## src/rtl/cntr8_ctrl.sv

```systemverilog
// cntr8_ctrl: debounced button/switch front end issuing load strobes and count direction.
// Define CNTR8_CTRL_SYNC_EN to add 2-flop synchronizers on btn_load, btn_dir and sw.
module cntr8_ctrl #(
    parameter int DB_CYCLES = 4,
    parameter int DW        = 8
) (
    input  logic          clk,
    input  logic          reset,
    input  logic          btn_load,
    input  logic          btn_dir,
    input  logic [DW-1:0] sw,
    output logic          load,
    output logic          inc,
    output logic [DW-1:0] d_in,
    output logic [1:0]    o_lstate,
    output logic [3:0]    o_cmd_cnt
);
    localparam int CW = $clog2(DB_CYCLES);

    typedef enum logic [1:0] {L_IDLE = 2'd0, L_PULSE = 2'd1, L_WAIT = 2'd2} lstate_t;

    logic [1:0]    raw;
    logic [DW-1:0] sw_s;

`ifdef CNTR8_CTRL_SYNC_EN
    logic [1:0]    s_load, s_dir;
    logic [DW-1:0] s_sw1, s_sw2;
    always_ff @(posedge clk) begin
        if (reset) begin
            s_load <= '0;
            s_dir  <= '0;
            s_sw1  <= '0;
            s_sw2  <= '0;
        end else begin
            s_load <= {s_load[0], btn_load};
            s_dir  <= {s_dir[0], btn_dir};
            s_sw1  <= sw;
            s_sw2  <= s_sw1;
        end
    end
    assign raw  = {s_dir[1], s_load[1]};
    assign sw_s = s_sw2;
`else
    assign raw  = {btn_dir, btn_load};
    assign sw_s = sw;
`endif

    // bit 0 = load button, bit 1 = direction button
    logic [1:0]    db, db_q, rise;
    logic [CW-1:0] c [2];

    always_ff @(posedge clk) begin
        if (reset) begin
            db   <= '0;
            db_q <= '0;
            c[0] <= '0;
            c[1] <= '0;
        end else begin
            db_q <= db;
            for (int i = 0; i < 2; i++) begin
                if (raw[i] == db[i]) c[i] <= '0;
                else if (c[i] == CW'(DB_CYCLES - 1)) begin
                    db[i] <= raw[i];
                    c[i]  <= '0;
                end else c[i] <= c[i] + 1'b1;
            end
        end
    end

    assign rise = db & ~db_q;

    lstate_t state, next_state;
    logic    capture;

    always_comb begin
        capture    = (state == L_IDLE) && rise[0];
        next_state = capture ? L_PULSE :
                     (state == L_PULSE) ? L_WAIT :
                     (state == L_WAIT && db[0]) ? L_WAIT : L_IDLE;
    end

    always_ff @(posedge clk) begin
        if (reset) begin
            state     <= L_IDLE;
            inc       <= 1'b1;
            d_in      <= '0;
            o_cmd_cnt <= '0;
        end else begin
            state     <= next_state;
            inc       <= inc ^ rise[1];
            d_in      <= capture ? sw_s : d_in;
            o_cmd_cnt <= o_cmd_cnt + 4'(capture) + 4'(rise[1]);
        end
    end

    assign load     = (state == L_PULSE);
    assign o_lstate = state;
endmodule

```

## config.mk

```make
export PLATFORM = asap7
export DESIGN_NAME = cntr8_ctrl
export DESIGN_NICKNAME = d
export VERILOG_FILES = /design/src/rtl/cntr8_ctrl.sv
export SDC_FILE = /design/constraint.sdc
export NUM_CORES = 1
export LEC_CHECK = 0
export BUFFER_PORTS_ARGS = -buffer_cell BUFx2_ASAP7_75t_R
export CORE_ASPECT_RATIO = 0.75
export CORE_UTILIZATION = 49
export CORNER = WC
export CTS_CLUSTER_SIZE = 20
export DETAILED_ROUTE_END_ITERATION = 8
export GPL_TIMING_DRIVEN = 0
export PLACE_DENSITY = 0.81
export REMOVE_ABC_BUFFERS = 1
export SYNTH_ARGS = -nofsm -noshare
export SYNTH_HDL_FRONTEND = slang
export SYNTH_SLANG_ARGS = --single-unit
```

## constraint.sdc

```tcl
# times in ps, capacitances in fF
create_clock -name clk -period 530 [get_ports clk]
set_input_delay 79.5 -clock clk [delete_from_list [all_inputs] [get_ports clk]]
set_output_delay 79.5 -clock clk [all_outputs]
set_load 5 [all_outputs]
```

# --- Word level (Yosys, flattened, before mapping) ---
# Memories as Yosys holds them, arrays and structs flattened.
# Index checks and enable logic that the tools add are counted.
word_totals:
  output_inout_bits: 16
  in_bits: 12
  register_bits: 19
  n_memories: 1
  ramBits: 4
memory_table:
  columns: ["name", "depth", "width", "read_ports", "rd_clocked_by_memory_dff", "wr", "line_no", "source"]
  rows:
  - ["c", 2, 2, 2, 0, 2, "50", "logic [CW-1:0] c [2];"]
classes:
  eq_ne: 6
  muxes: 33
  bitwise: 11
  add_sub_neg: 4
  reduce_logical: 6
ops:
  columns: ["cell", "n"]
  rows:
  - ["two-way mux 1 bit", 25]
  - ["two-way mux 2 bit", 8]
  - ["adder 4 x 1 -> 4 bit", 2]
  - ["== test 2 bit (second input constant)", 3]
  - ["OR 1 bit", 6]
  - ["adder 2 x 1 -> 2 bit (second input constant)", 2]
  - ["AND reduction 2 bit", 2]
  - ["AND 2 bit", 1]
  - ["== test 1 bit", 2]
  - ["== test 2 x 1 -> 1 bit (second input constant)", 1]
  - ["logical AND 1 bit", 2]
  - ["logical NOT 2 bit", 1]
  - ["inverter 1 bit", 2]
  - ["inverter 2 bit", 1]
  - ["OR reduction 2 bit", 1]
  - ["bitwise XOR 1 bit", 1]

# --- Longest topological paths before layout ---
# Gate-level depths: netlist (run 1).
# An unclocked memory read counts as a cell.
depth:
  depth_word: 8
  ltp_mapped: 9
  ltp_nobuf: 7

# --- Worst setup path after synthesis (run 1) ---
# No wires, ideal clock.
synth_timing:
  kind: "register -> register"
  startpoint: "register db_q[0]"
  endpoint: "register o_cmd_cnt[3]"
  setup_time_ps: 28.5
  path_stages_with_launch: 9
  arrival_ps: 420.7
  synth_period_minus_slack_ps: 449.1
  slack_ps: 80.9
  path_cell_list: "DFFHQNx1 > INVx1 > OR4x1 > BUFx6f > INVx1 > FAx1 > OR3x1 > XNOR2x2 > AND2x2"
synth_between:
  elab_chain_cells: 5
synth_rtl:
  columns: ["item", "line_no", "source"]
  rows:
  - ["start: declaration", "49", "logic [1:0] db, db_q, rise;"]
  - ["start signal: assignment", "55", "db_q <= '0;"]
  - ["start signal: assignment", "59", "db_q <= db;"]
  - ["inverter 2 bit", "70", "assign rise = db & ~db_q;"]
  - ["AND 2 bit", "70", null]
  - ["logical AND 1 bit", "76", "capture = (state == L_IDLE) && rise[0];"]
  - ["via capture", "73", "logic capture;"]
  - ["adder 4 x 1 -> 4 bit (2 in series)", "92", "o_cmd_cnt <= o_cmd_cnt + 4'(capture) + 4'(rise[1]);"]
  - ["end signal: assignment", "92", null]
  - ["end: declaration", "16", "output logic [3:0] o_cmd_cnt"]
# The timed path passes the listed nets, and every way through them passes these cells.
# A chain may end at the register's enable or synchronous reset.

# --- Final worst setup path (run 1) ---
layout_timing:
  startpoint: "register state[0], in the netlist o_lstate[0]"
  endpoint: "register o_cmd_cnt[3]"
layout_between:
  elab_chain_cells: 4
layout_rtl:
  columns: ["item", "line_no", "source"]
  rows:
  - ["start: declaration", "72", "lstate_t state, next_state;"]
  - ["start signal: assignment", "89", "state <= next_state;"]
  - ["logical NOT 2 bit", "76", null]
  - ["logical AND 1 bit", "76", null]
  - ["via capture", "73", null]
  - ["adder 4 x 1 -> 4 bit (2 in series)", "92", null]
# The timed path passes the listed nets, and every way through them passes these cells.

==> insert_results.sql, run 1 <==
INSERT INTO impl_metrics (metric_group, metric, value, unit) VALUES
('final_layout', 'synthToLayoutAreaGrowth', '20.9', '%'),
('grt', 'global_route.usage.m3', '11.6', '%'),
('final_layout', 'layout_common_cells', '32 x BUFx2, 27 x INVx1, 21 x DFFHQNx1', ''),
('timing', 'timing.max_slew.rel_slack', '54.3', '%'),
('clocking', 'path_clk_slew', '62', 'ps'),
('run', 'timing.max_cap.violations', '0', ''),
('clocking', 'number_of_h_tree_levels', '1', ''),
('grt', 'grt_use_total', '5.41', '%'),
('detailed_routing', 'post_drt_wl_per_cell', '1.38', 'um'),
('timing', 'finalSetupViolations', '0', ''),
('die', 'chipHeight', '6.72', 'um'),
('place', 'post-dp-hpwl', '184', 'um'),
('critical_path', 'worst-setup-path-type', 'reg2reg', ''),
('detailed_routing', 'first_pass_iters', '2', ''),
('final_layout', 'mostFrequentLayoutCell', 'BUFx2', ''),
('timing', 'timing.final.hold_violations', '0', ''),
('timing', 'final_cycle_share', '96.4', '%'),
('die', 'start_util', '50.6', '%'),
('final_layout', 'final_net_count', '149', ''),
('synthesis', 'netlist.area_leader.share', '46.1', '%'),
('clocking', 'clock_sink_count', '23', ''),
('detailed_routing', 'routed_via_density', '5.54', ''),
('power', 'power_density', '4010', 'nW/um^2'),
('clocking', 'clockRootBuffer', 'BUFx2', ''),
('timing', 'finalWorstPathRequiredPeriod', '511', 'ps'),
('place', 'pre_cts_worst_setup_slack', '3.49', 'ps'),
('synthesis', 'syn_area_per_cell', '0.137', 'um^2'),
('critical_path', 'cp_cell_sequence', 'INVx5, OR4x1, INVx1, FAx1, OR3x1, XNOR2x2, AND2x2', ''),
('outcome', 'outcome', 'completed', ''),
('detailed_routing', 'detail_route.wirelength', '234', 'um'),
('place', 'finalWeightedCongestion', '0.457', ''),
('timing', 'setup_ws', '18.9', 'ps'),
('critical_path', 'cp_delay_by_family_top', 'simple AND/OR/NAND/NOR gates', ''),
('synthesis', 'synth.yosys.seq_area_share', '46.1', '%'),
('detailed_routing', 'dr_total_vias', '936', ''),
('die', 'die_width', '8.29', 'um'),
('timing', 'finalMaxSlewViolations', '0', ''),
('critical_path', 'largest_stage_delay_on_the_critical_path', '128', 'ps'),
('clocking', 'cts-buffers-inserted', '3', ''),
('timing', 'grt_setup_unrepaired', 'false', ''),
('die', 'design.core.area', '28.8', 'um^2'),
('timing', 'finalClockSkew', '7.60', 'ps'),
('synthesis', 'syn_inst', '106', ''),
('grt', 'grt_pass1_vias', '987', ''),
('timing', 'clock.fmax', '1.96', 'GHz'),
('clocking', 'clk-insertion-delay-late', '72', 'ps'),
('critical_path', 'cp_data_required_time', '590', 'ps'),
('timing', 'max_slew.worst_pin.slew', '146', 'ps'),
('synthesis', 'synth_area_leader_cell', 'DFFHQNx1', ''),
('grt', 'grt_start_max_net_pins', '15', ''),
('synthesis', 'ys_ff_latch', '23', ''),
('critical_path', 'critical-path-slowest-cell', 'DFFHQNx2', ''),
('grt', 'globalRoutem4Util', '1.74', '%'),
('synthesis', 'most_area_consuming_cells_after_synthesis', 'DFFHQNx1 46%, AOI211x1 9.6%, INVx1 8.1%, AND5x1 6.4%, AND3x1 4.8%', ''),
('power', 'power.static_leakage', '230', 'nW'),
('critical_path', 'crit_path_end_kind', 'flip-flop', ''),
('final_layout', 'final_layout_size_suffix_gt1_share', '35.6', '%'),
('synthesis', 'synth_cell_types', '19', ''),
('grt', 'grt_overflow_total', '0', ''),
('clocking', 'tritoncts', 'built', ''),
('detailed_routing', 'drtAntennaViolNets', '0', ''),
('detailed_routing', 'drc_errors', '0', ''),
('die', 'io_pins', '28', ''),
('grt', 'busiest_layer', 'M3', ''),
('clocking', 'clk_path_buf_depth', '2', ''),
('synthesis', 'synthesis.area', '14.6', 'um^2'),
('power', 'peakVddDrop', '1.29', 'mV'),
('grt', 'global_route.usage.m2', '10.0', '%'),
('critical_path', 'worst-endpoint-arrival', '571', 'ps'),
('grt', 'wire_length_of_the_first_global_routing_pass', '384', 'um'),
('detailed_routing', 'detailedRoute.firstIterationViolations', '2', ''),
('critical_path', 'cp_num_buf_inv', '2', ''),
('critical_path', 'worstPathMaxFanout', '10', ''),
('synthesis', 'synth-warning-count', '1', ''),
('die', 'floorplan.rows', '17', ''),
('critical_path', 'setup.worst_path.start_class', 'flip-flop', ''),
('final_layout', 'antennaDiodeCount', '0', ''),
('place', 'port_buffers', '27', ''),
('die', 'die_area', '55.7', 'um^2'),
('timing', 'fin_tns_setup', '0', 'ps'),
('worst_hold_path', 'hold_path_class', 'in2reg', '');
## area by class of cell
| cell class | instances | area [um^2] |
|---|---|---|
| inverters | 29 | 1.36 |
| well taps | 34 | 0.991 |
| multi-input cells | 50 | 5.98 |
| repair buffers | 29 | 2.11 |
| clock buffers | 4 | 0.423 |
| flip-flops and latches | 23 | 6.74 |
| fillers | 151 | 11.2 |
## worst register-to-register path: stages (launching register included)
cell	delay, ps
DFFHQNx2	128
INVx5	20
OR4x1	108
INVx1	48
FAx1	57
OR3x1	62
XNOR2x2	47
AND2x2	28
## per-layer routing
metal,wire [um],vias up
M1,-,400
M2,79,472
M3,121,41
M4,12,23
M5,21,0
M6,0,0
M7,0,-
## path summary, 6_finish.rpt
check                   start            to  slack, ps  cells after the start
setup / recovery  o_lstate[0]  o_cmd_cnt[3]         19                      7
hold / removal          reset       d_in[3]         52                      2
setup reg to reg  o_lstate[0]  o_cmd_cnt[3]         19                      7
hold reg to reg       d_in[3]       d_in[3]         85                      1
## cell families after synthesis
group                      after synthesis  share of synthesized area [%]
buffers and inverters                   33                           12.8
and+or+nand+nor                         29                           19.1
DFF                                     23                           46.1
AOI/OAI and AO/OA                       14                           13.9
xor gates and xnor gates                 6                           6.61
adders and majority gates                1                           1.40
## sequential cells by signal (all words and copies together), names as in the netlist
name / cells
d_in: 8
c: 4
o_cmd_cnt: 4
db: 2
db_q: 2
o_lstate: 2
inc: 1
## power breakdown
group | switching [mW] | internal [mW] | leakage (nW)
sequential | 0.000781 | 0.0413 | 60.3
clock | 0.0121 | 0.0108 | 7.07
combinational | 0.00284 | 0.00272 | 162
## cells in the mapped netlist
| master | count |
|---|---|
| INVx1 | 27 |
| DFFHQNx1 | 23 |
| AND3x1 | 8 |
| AND5x1 | 8 |
| AOI211x1 | 8 |
| AND2x2 | 4 |
| NOR2x1 | 4 |
| OR3x1 | 4 |
| BUFx6f | 3 |
| OAI21x1 | 3 |
| XNOR2x2 | 3 |
| XOR2x2 | 3 |
| AO21x1 | 2 |
| BUFx2 | 1 |
| FAx1 | 1 |
| INVx3 | 1 |
| INVx5 | 1 |
| OA21x2 | 1 |
| OR4x1 | 1 |
## per-stage QoR
| step | util (%) | power (mW) | instances | instance area, um^2 | hold WS [ps] |
|---|---|---|---|---|---|
| after floorplan | - | 0.0471 | 102 | 14.0 | 72.3 |
| after global placement | 59.1 | 0.0494 | 163 | 17.0 | 85.7 |
| after detailed placement | 59.1 | 0.0495 | 163 | 17.0 | 85.9 |
| after CTS | 60.6 | 0.0710 | 167 | 17.4 | 51.6 |
| after global routing | 61.2 | 0.0725 | 169 | 17.6 | 49.1 |
| final | 61.2 | 0.0707 | 169 | 17.6 | 52.1 |
## timing repair
item	CTS	global route
hold buffers	0	0
gates resized for setup	0	2
setup endpoints to repair	0	1
setup buffers	0	2
Power figures use the tool's default switching activity.
==> run 2, diff against run 1 <==
- CTS_BUF_LIST: not set -> BUFx4_ASAP7_75t_R BUFx8_ASAP7_75t_R BUFx16f_ASAP7_75t_R
==> insert_results.sql, run 2 (synthesis gave the netlist of run 1 again) <==
INSERT INTO impl_metrics (metric_group, metric, value, unit) VALUES
('outcome', 'outcome', 'completed', ''),
('final_layout', 'final_net_count', '147', ''),
('final_layout', 'reg.largest.list', 'd_in: 8 flops, c: 4 flops, o_cmd_cnt: 4 flops', ''),
('place', 'finalWeightedCongestion', '0.457', ''),
('clocking', 'tritoncts', 'built', ''),
('clocking', 'clk_path_buf_depth', '2', ''),
('final_layout', 'utilization', '60.5', '%'),
('detailed_routing', 'm3RoutedLength', '121', 'um'),
('die', 'die_area', '55.7', 'um^2'),
('grt', 'grt_pass1_vias', '989', ''),
('power', 'switching_power', '0.0156', 'mW'),
('power', 'internal-power', '0.0524', 'mW'),
('grt', 'grt_use_total', '5.51', '%'),
('critical_path', 'setup.worst_path.start_class', 'flip-flop', ''),
('detailed_routing', 'detailedRoute.firstIterationViolations', '2', ''),
('power', 'pwr-share-clk', '29.9', '%'),
('final_layout', 'area_of_combinational_cells_with_multiple_inputs', '5.99', 'um^2'),
('clocking', 'clk-insertion-delay-late', '76', 'ps'),
('power', 'power.static_leakage', '226', 'nW'),
('clocking', 'clock_sink_count', '23', ''),
('power', 'power_density', '3920', 'nW/um^2'),
('detailed_routing', 'm4_length', '12', 'um'),
('detailed_routing', 'first_pass_iters', '2', ''),
('grt', 'grt_start_max_net_pins', '15', ''),
('timing', 'finalWorstPathRequiredPeriod', '495', 'ps'),
('power', 'peakVddDrop', '1.09', 'mV'),
('detailed_routing', 'dr_total_vias', '926', ''),
('critical_path', 'timing.rr.start', 'db_q[0]', ''),
('detailed_routing', 'detail_route.wirelength', '232', 'um'),
('timing', 'grt_setup_unrepaired', 'false', ''),
('detailed_routing', 'drtAntennaViolNets', '0', ''),
('die', 'design.core.area', '28.8', 'um^2'),
('critical_path', 'crit_path_start', 'db_q[0]', ''),
('critical_path', 'worst-endpoint-arrival', '553', 'ps'),
('critical_path', 'crit_path_end_kind', 'flip-flop', ''),
('final_layout', 'synthToLayoutAreaGrowth', '19.6', '%'),
('grt', 'grt_overflow_total', '0', ''),
('place', 'post-dp-hpwl', '184', 'um'),
('final_layout', 'largest_reg_flops', '8', ''),
('timing', 'finalSetupViolations', '0', ''),
('critical_path', 'worst-setup-path-type', 'reg2reg', ''),
('worst_hold_path', 'worstHoldStart', 'reset', ''),
('critical_path', 'worstPathMaxFanout', '10', ''),
('power', 'swShare', '22.8', '%'),
('timing', 'final_cycle_share', '93.3', '%'),
('power', 'finalPower', '0.0683', 'mW'),
('clocking', 'path_clk_slew', '38', 'ps'),
('timing', 'max_slew.worst_pin.slew', '110', 'ps'),
('timing', 'timing.max_slew.rel_slack', '65.5', '%'),
('detailed_routing', 'route.layer.m2.wl', '77', 'um'),
('final_layout', 'seqCellArea', '6.74', 'um^2'),
('place', 'port_buffers', '27', ''),
('die', 'chipHeight', '6.72', 'um'),
('critical_path', 'cp_data_required_time', '589', 'ps'),
('power', 'power.combinational.fraction', '8.3', '%'),
('timing', 'finalClockSkew', '4.15', 'ps'),
('detailed_routing', 'routed_via_density', '5.54', ''),
('run', 'timing.max_cap.violations', '0', ''),
('die', 'io_pins', '28', ''),
('final_layout', 'largest_register', 'd_in', ''),
('power', 'pwr-share-seq', '61.8', '%'),
('grt', 'wire_length_of_the_first_global_routing_pass', '387', 'um'),
('clocking', 'clockRootBuffer', 'BUFx4', ''),
('clocking', 'cts.hold.buffers_added', '0', ''),
('final_layout', 'layout_common_cells', '27 x INVx1, 27 x BUFx2, 21 x DFFHQNx1', ''),
('die', 'start_util', '50.6', '%'),
('detailed_routing', 'post_drt_wl_per_cell', '1.39', 'um'),
('final_layout', 'antennaDiodeCount', '0', ''),
('worst_hold_path', 'hold_path_class', 'in2reg', ''),
('final_layout', 'final.fill_count', '156', ''),
('place', 'placed_area', '17.0', 'um^2'),
('die', 'die_width', '8.29', 'um'),
('final_layout', 'final_cell_area', '17.4', 'um^2'),
('clocking', 'number_of_h_tree_levels', '1', ''),
('timing', 'timing.final.hold_violations', '0', ''),
('timing', 'clock.fmax', '2.02', 'GHz'),
('die', 'floorplan.rows', '17', ''),
('final_layout', 'final_layout_size_suffix_gt1_share', '35.3', '%'),
('timing', 'fin_tns_setup', '0', 'ps'),
('clocking', 'cts-buffers-inserted', '3', ''),
('detailed_routing', 'drc_errors', '0', ''),
('timing', 'finalMaxSlewViolations', '0', '');
[run 2: cell count changes in the layout (fill, tap and decap cells not counted), sizes merged]
cell / change
INV: +1
BUF: -3
[run 2: power groups by stage]
| stage | sequential, mW | clock [mW] | combinational [mW] |
|---|---|---|---|
| final | 0.0422 | 0.0204 | 0.00568 |
| after global routing | 0.0422 | 0.0221 | 0.00592 |
| after CTS | 0.0421 | 0.0210 | 0.00572 |
| after detailed placement | 0.0438 | 0 | 0.00570 |
| after global placement | 0.0438 | 0 | 0.00561 |
| after floorplan | 0.0437 | 0 | 0.00338 |
[run 2: layout make-up]
| cell class | instances | area share (%) |
|---|---|---|
| clock buffer | 3 | 1.76 |
| inverter | 29 | 7.79 |
| tap | 34 | 5.70 |
| multi-input combinational | 50 | 34.4 |
| sequential | 23 | 38.7 |
| clock inverter | 1 | 0.335 |
| timing repair buffer | 27 | 11.3 |
[run 2: path summary, 6_finish.rpt]
path	to	slack, ps	cells past startpoint
worst min register to register	d_in[3]	85	1
worst min-delay path	d_in[7]	54	2
worst max-delay path	o_cmd_cnt[3]	35	7
worst max register to register	o_cmd_cnt[3]	35	7
[run 2: worst max-delay path, stage by stage, from the launching register on]
cell      delay, ps
DFFHQNx1        119
INVx1            24
OR4x2           104
INVx1            39
FAx1             53
OR3x1            62
XNOR2x2          47
AND2x2           28
[run 2: stage by stage]
| step | hold slack, ps | instances | setup slack, ps |
|---|---|---|---|
| finish | 54.2 | 167 | 35.4 |
| global route | 54.9 | 167 | 19.8 |
| CTS | 54.8 | 167 | 4.75 |
| detailed placement | 85.9 | 163 | 3.49 |
| global placement | 85.7 | 163 | 11.2 |
| floorplan | 72.3 | 102 | 22.6 |
[run 2: what timing repair did]
item | CTS | global route
setup buffers | 0 | 0
resized for setup | 0 | 3
setup endpoints to repair | 0 | 1
[run 2: layer usage]
layer,share of wire [%],vias up,track usage [%]
M5,9.1,0,3.16
M6,0,0,0
M4,5.2,23,1.96
M7,0,-,0
M2,33,469,9.91
M3,52,38,12.0
M1,-,396,-
==> run 3, diff against run 2 <==
- clock period: 530 -> 465 ps (I/O delays scaled with it)
==> insert_results.sql, run 3 (synthesis gave the netlist of run 1 again) <==
INSERT INTO impl_metrics (metric_group, metric, value, unit) VALUES
('detailed_routing', 'drtAntennaViolNets', '0', ''),
('clocking', 'clock_sink_count', '23', ''),
('detailed_routing', 'route.layer.m2.wl', '83', 'um'),
('final_layout', 'layout_common_cells', '36 x BUFx2, 27 x INVx1, 21 x DFFHQNx1', ''),
('final_layout', 'final_layout_size_suffix_gt1_share', '39.4', '%'),
('detailed_routing', 'dr_total_vias', '981', ''),
('timing', 'setup_ws', '36.6', 'ps'),
('place', 'pre_cts_worst_setup_slack', '-61.5', 'ps'),
('grt', 'wire_length_of_the_first_global_routing_pass', '402', 'um'),
('clocking', 'path_clk_slew', '38', 'ps'),
('place', 'finalWeightedCongestion', '0.457', ''),
('detailed_routing', 'routed_via_density', '5.57', ''),
('critical_path', 'cp_data_required_time', '527', 'ps'),
('final_layout', 'largest_reg_flops', '8', ''),
('power', 'peakVddDrop', '1.25', 'mV'),
('detailed_routing', 'detailedRoute.firstIterationViolations', '2', ''),
('critical_path', 'worst-endpoint-arrival', '490', 'ps'),
('final_layout', 'final_net_count', '156', ''),
('final_layout', 'largest_register', 'd_in', ''),
('critical_path', 'timing.rr.start', 'o_lstate[0]', ''),
('power', 'power.static_leakage', '239', 'nW'),
('clocking', 'cts-buffers-inserted', '3', ''),
('die', 'io_pins', '28', ''),
('timing', 'finalSetupViolations', '0', ''),
('timing', 'finalClockSkew', '4.11', 'ps'),
('timing', 'finalWorstPathRequiredPeriod', '428', 'ps'),
('clocking', 'clk-insertion-delay-late', '76', 'ps'),
('final_layout', 'mostFrequentLayoutCell', 'BUFx2', ''),
('worst_hold_path', 'worstHoldStart', 'reset', ''),
('detailed_routing', 'drc_errors', '0', ''),
('critical_path', 'crit_path_start', 'o_lstate[0]', ''),
('clocking', 'clk_path_buf_depth', '2', ''),
('place', 'placed_area', '17.0', 'um^2'),
('detailed_routing', 'first_pass_iters', '2', ''),
('timing', 'clock.fmax', '2.33', 'GHz'),
('clocking', 'clockRootBuffer', 'BUFx4', ''),
('grt', 'grt_use_total', '5.72', '%'),
('timing', 'timing.max_slew.rel_slack', '65.4', '%'),
('final_layout', 'final_cell_area', '18.1', 'um^2'),
('critical_path', 'setup.worst_path.start_class', 'flip-flop', ''),
('final_layout', 'antennaDiodeCount', '0', ''),
('final_layout', 'utilization', '62.8', '%'),
('die', 'design.core.area', '28.8', 'um^2'),
('timing', 'max_slew.worst_pin.slew', '111', 'ps'),
('final_layout', 'synthToLayoutAreaGrowth', '24.1', '%'),
('run', 'timing.max_cap.violations', '0', ''),
('outcome', 'outcome', 'completed', ''),
('grt', 'grt_pass1_vias', '1014', ''),
('timing', 'finalMaxSlewViolations', '0', ''),
('die', 'chipHeight', '6.72', 'um'),
('clocking', 'tritoncts', 'built', ''),
('detailed_routing', 'post_drt_wl_per_cell', '1.44', 'um'),
('die', 'floorplan.rows', '17', ''),
('worst_hold_path', 'hold_path_class', 'in2reg', ''),
('critical_path', 'worstPathMaxFanout', '6', ''),
('timing', 'grt_setup_unrepaired', 'false', ''),
('timing', 'final_cycle_share', '92.1', '%'),
('power', 'power_density', '4320', 'nW/um^2'),
('die', 'die_area', '55.7', 'um^2'),
('die', 'start_util', '50.6', '%'),
('clocking', 'number_of_h_tree_levels', '1', ''),
('timing', 'fin_tns_setup', '0', 'ps'),
('critical_path', 'cp_cell_sequence', 'INVx5, OR4x2, INVx1, FAx1, OR3x1, XNOR2x2, AND2x2', ''),
('critical_path', 'crit_path_end_kind', 'flip-flop', ''),
('grt', 'grt_overflow_total', '0', ''),
('die', 'die_width', '8.29', 'um'),
('critical_path', 'cp_delay_by_family_top', 'simple AND/OR/NAND/NOR gates', ''),
('place', 'port_buffers', '27', ''),
('critical_path', 'worst-setup-path-type', 'reg2reg', ''),
('detailed_routing', 'm4_length', '17', 'um'),
('detailed_routing', 'detail_route.wirelength', '254', 'um'),
('final_layout', 'reg.largest.list', 'd_in: 8 flops, c: 4 flops, o_cmd_cnt: 4 flops', ''),
('place', 'post-dp-hpwl', '184', 'um'),
('grt', 'grt_start_max_net_pins', '15', ''),
('critical_path', 'largest_stage_delay_on_the_critical_path', '104', 'ps'),
('detailed_routing', 'm3RoutedLength', '131', 'um'),
('clocking', 'cts.hold.buffers_added', '0', ''),
('critical_path', 'critical-path-slowest-cell', 'DFFHQNx2', ''),
('timing', 'timing.final.hold_violations', '0', ''),
('critical_path', 'cp_num_buf_inv', '2', ''),
('timing', 'fin_worst_hold_slack', '44.4', 'ps');
[run 3: timing repair]
| item | in CTS | in global routing |
|---|---|---|
| setup endpoints to repair | 3 | 1 |
| resized for setup | 3 | 0 |
| setup buffers | 4 | 5 |
| pin swaps | 0 | 1 |
[run 3: worst paths after layout]
path | to | slack [ps] | cells after the start
setup / recovery | o_cmd_cnt[3] | 37 | 7
hold / removal | d_in[7] | 44 | 2
setup reg to reg | o_cmd_cnt[3] | 37 | 7
hold reg to reg | d_in[3] | 86 | 1
[run 3: layer usage]
layer / up-vias / global-route usage [%] / share of wire, %
M6: 0 / 0 / 0
M3: 51 / 12.2 / 52
M7: - / 0 / 0
M4: 23 / 1.96 / 6.7
M2: 493 / 10.8 / 33
M1: 414 / - / -
M5: 0 / 3.16 / 8.3
[run 3: area by class of cell]
class / instances / area [um^2]
fill: 147 / 10.7
sequential: 23 / 6.74
multi-input combinational: 50 / 5.99
timing repair buffer: 36 / 2.62
inverter: 29 / 1.36
tap: 34 / 0.991
clock buffer: 3 / 0.306
clock inverter: 1 / 0.0583
[run 3: stage by stage]
stage,total power [mW],instances
after floorplan,0.0537,102
after global placement,0.0563,163
after detailed placement,0.0564,163
after CTS,0.0785,171
after global routing,0.0803,176
final,0.0780,176
[run 3: power breakdown]
group / internal (mW) / switching (mW) / total, mW
registers: 0.0471 / 0.000802 / 0.0480
clock network: 0.00960 / 0.0136 / 0.0232
logic: 0.00324 / 0.00341 / 0.00682
total: 0.0599 / 0.0178 / 0.0780
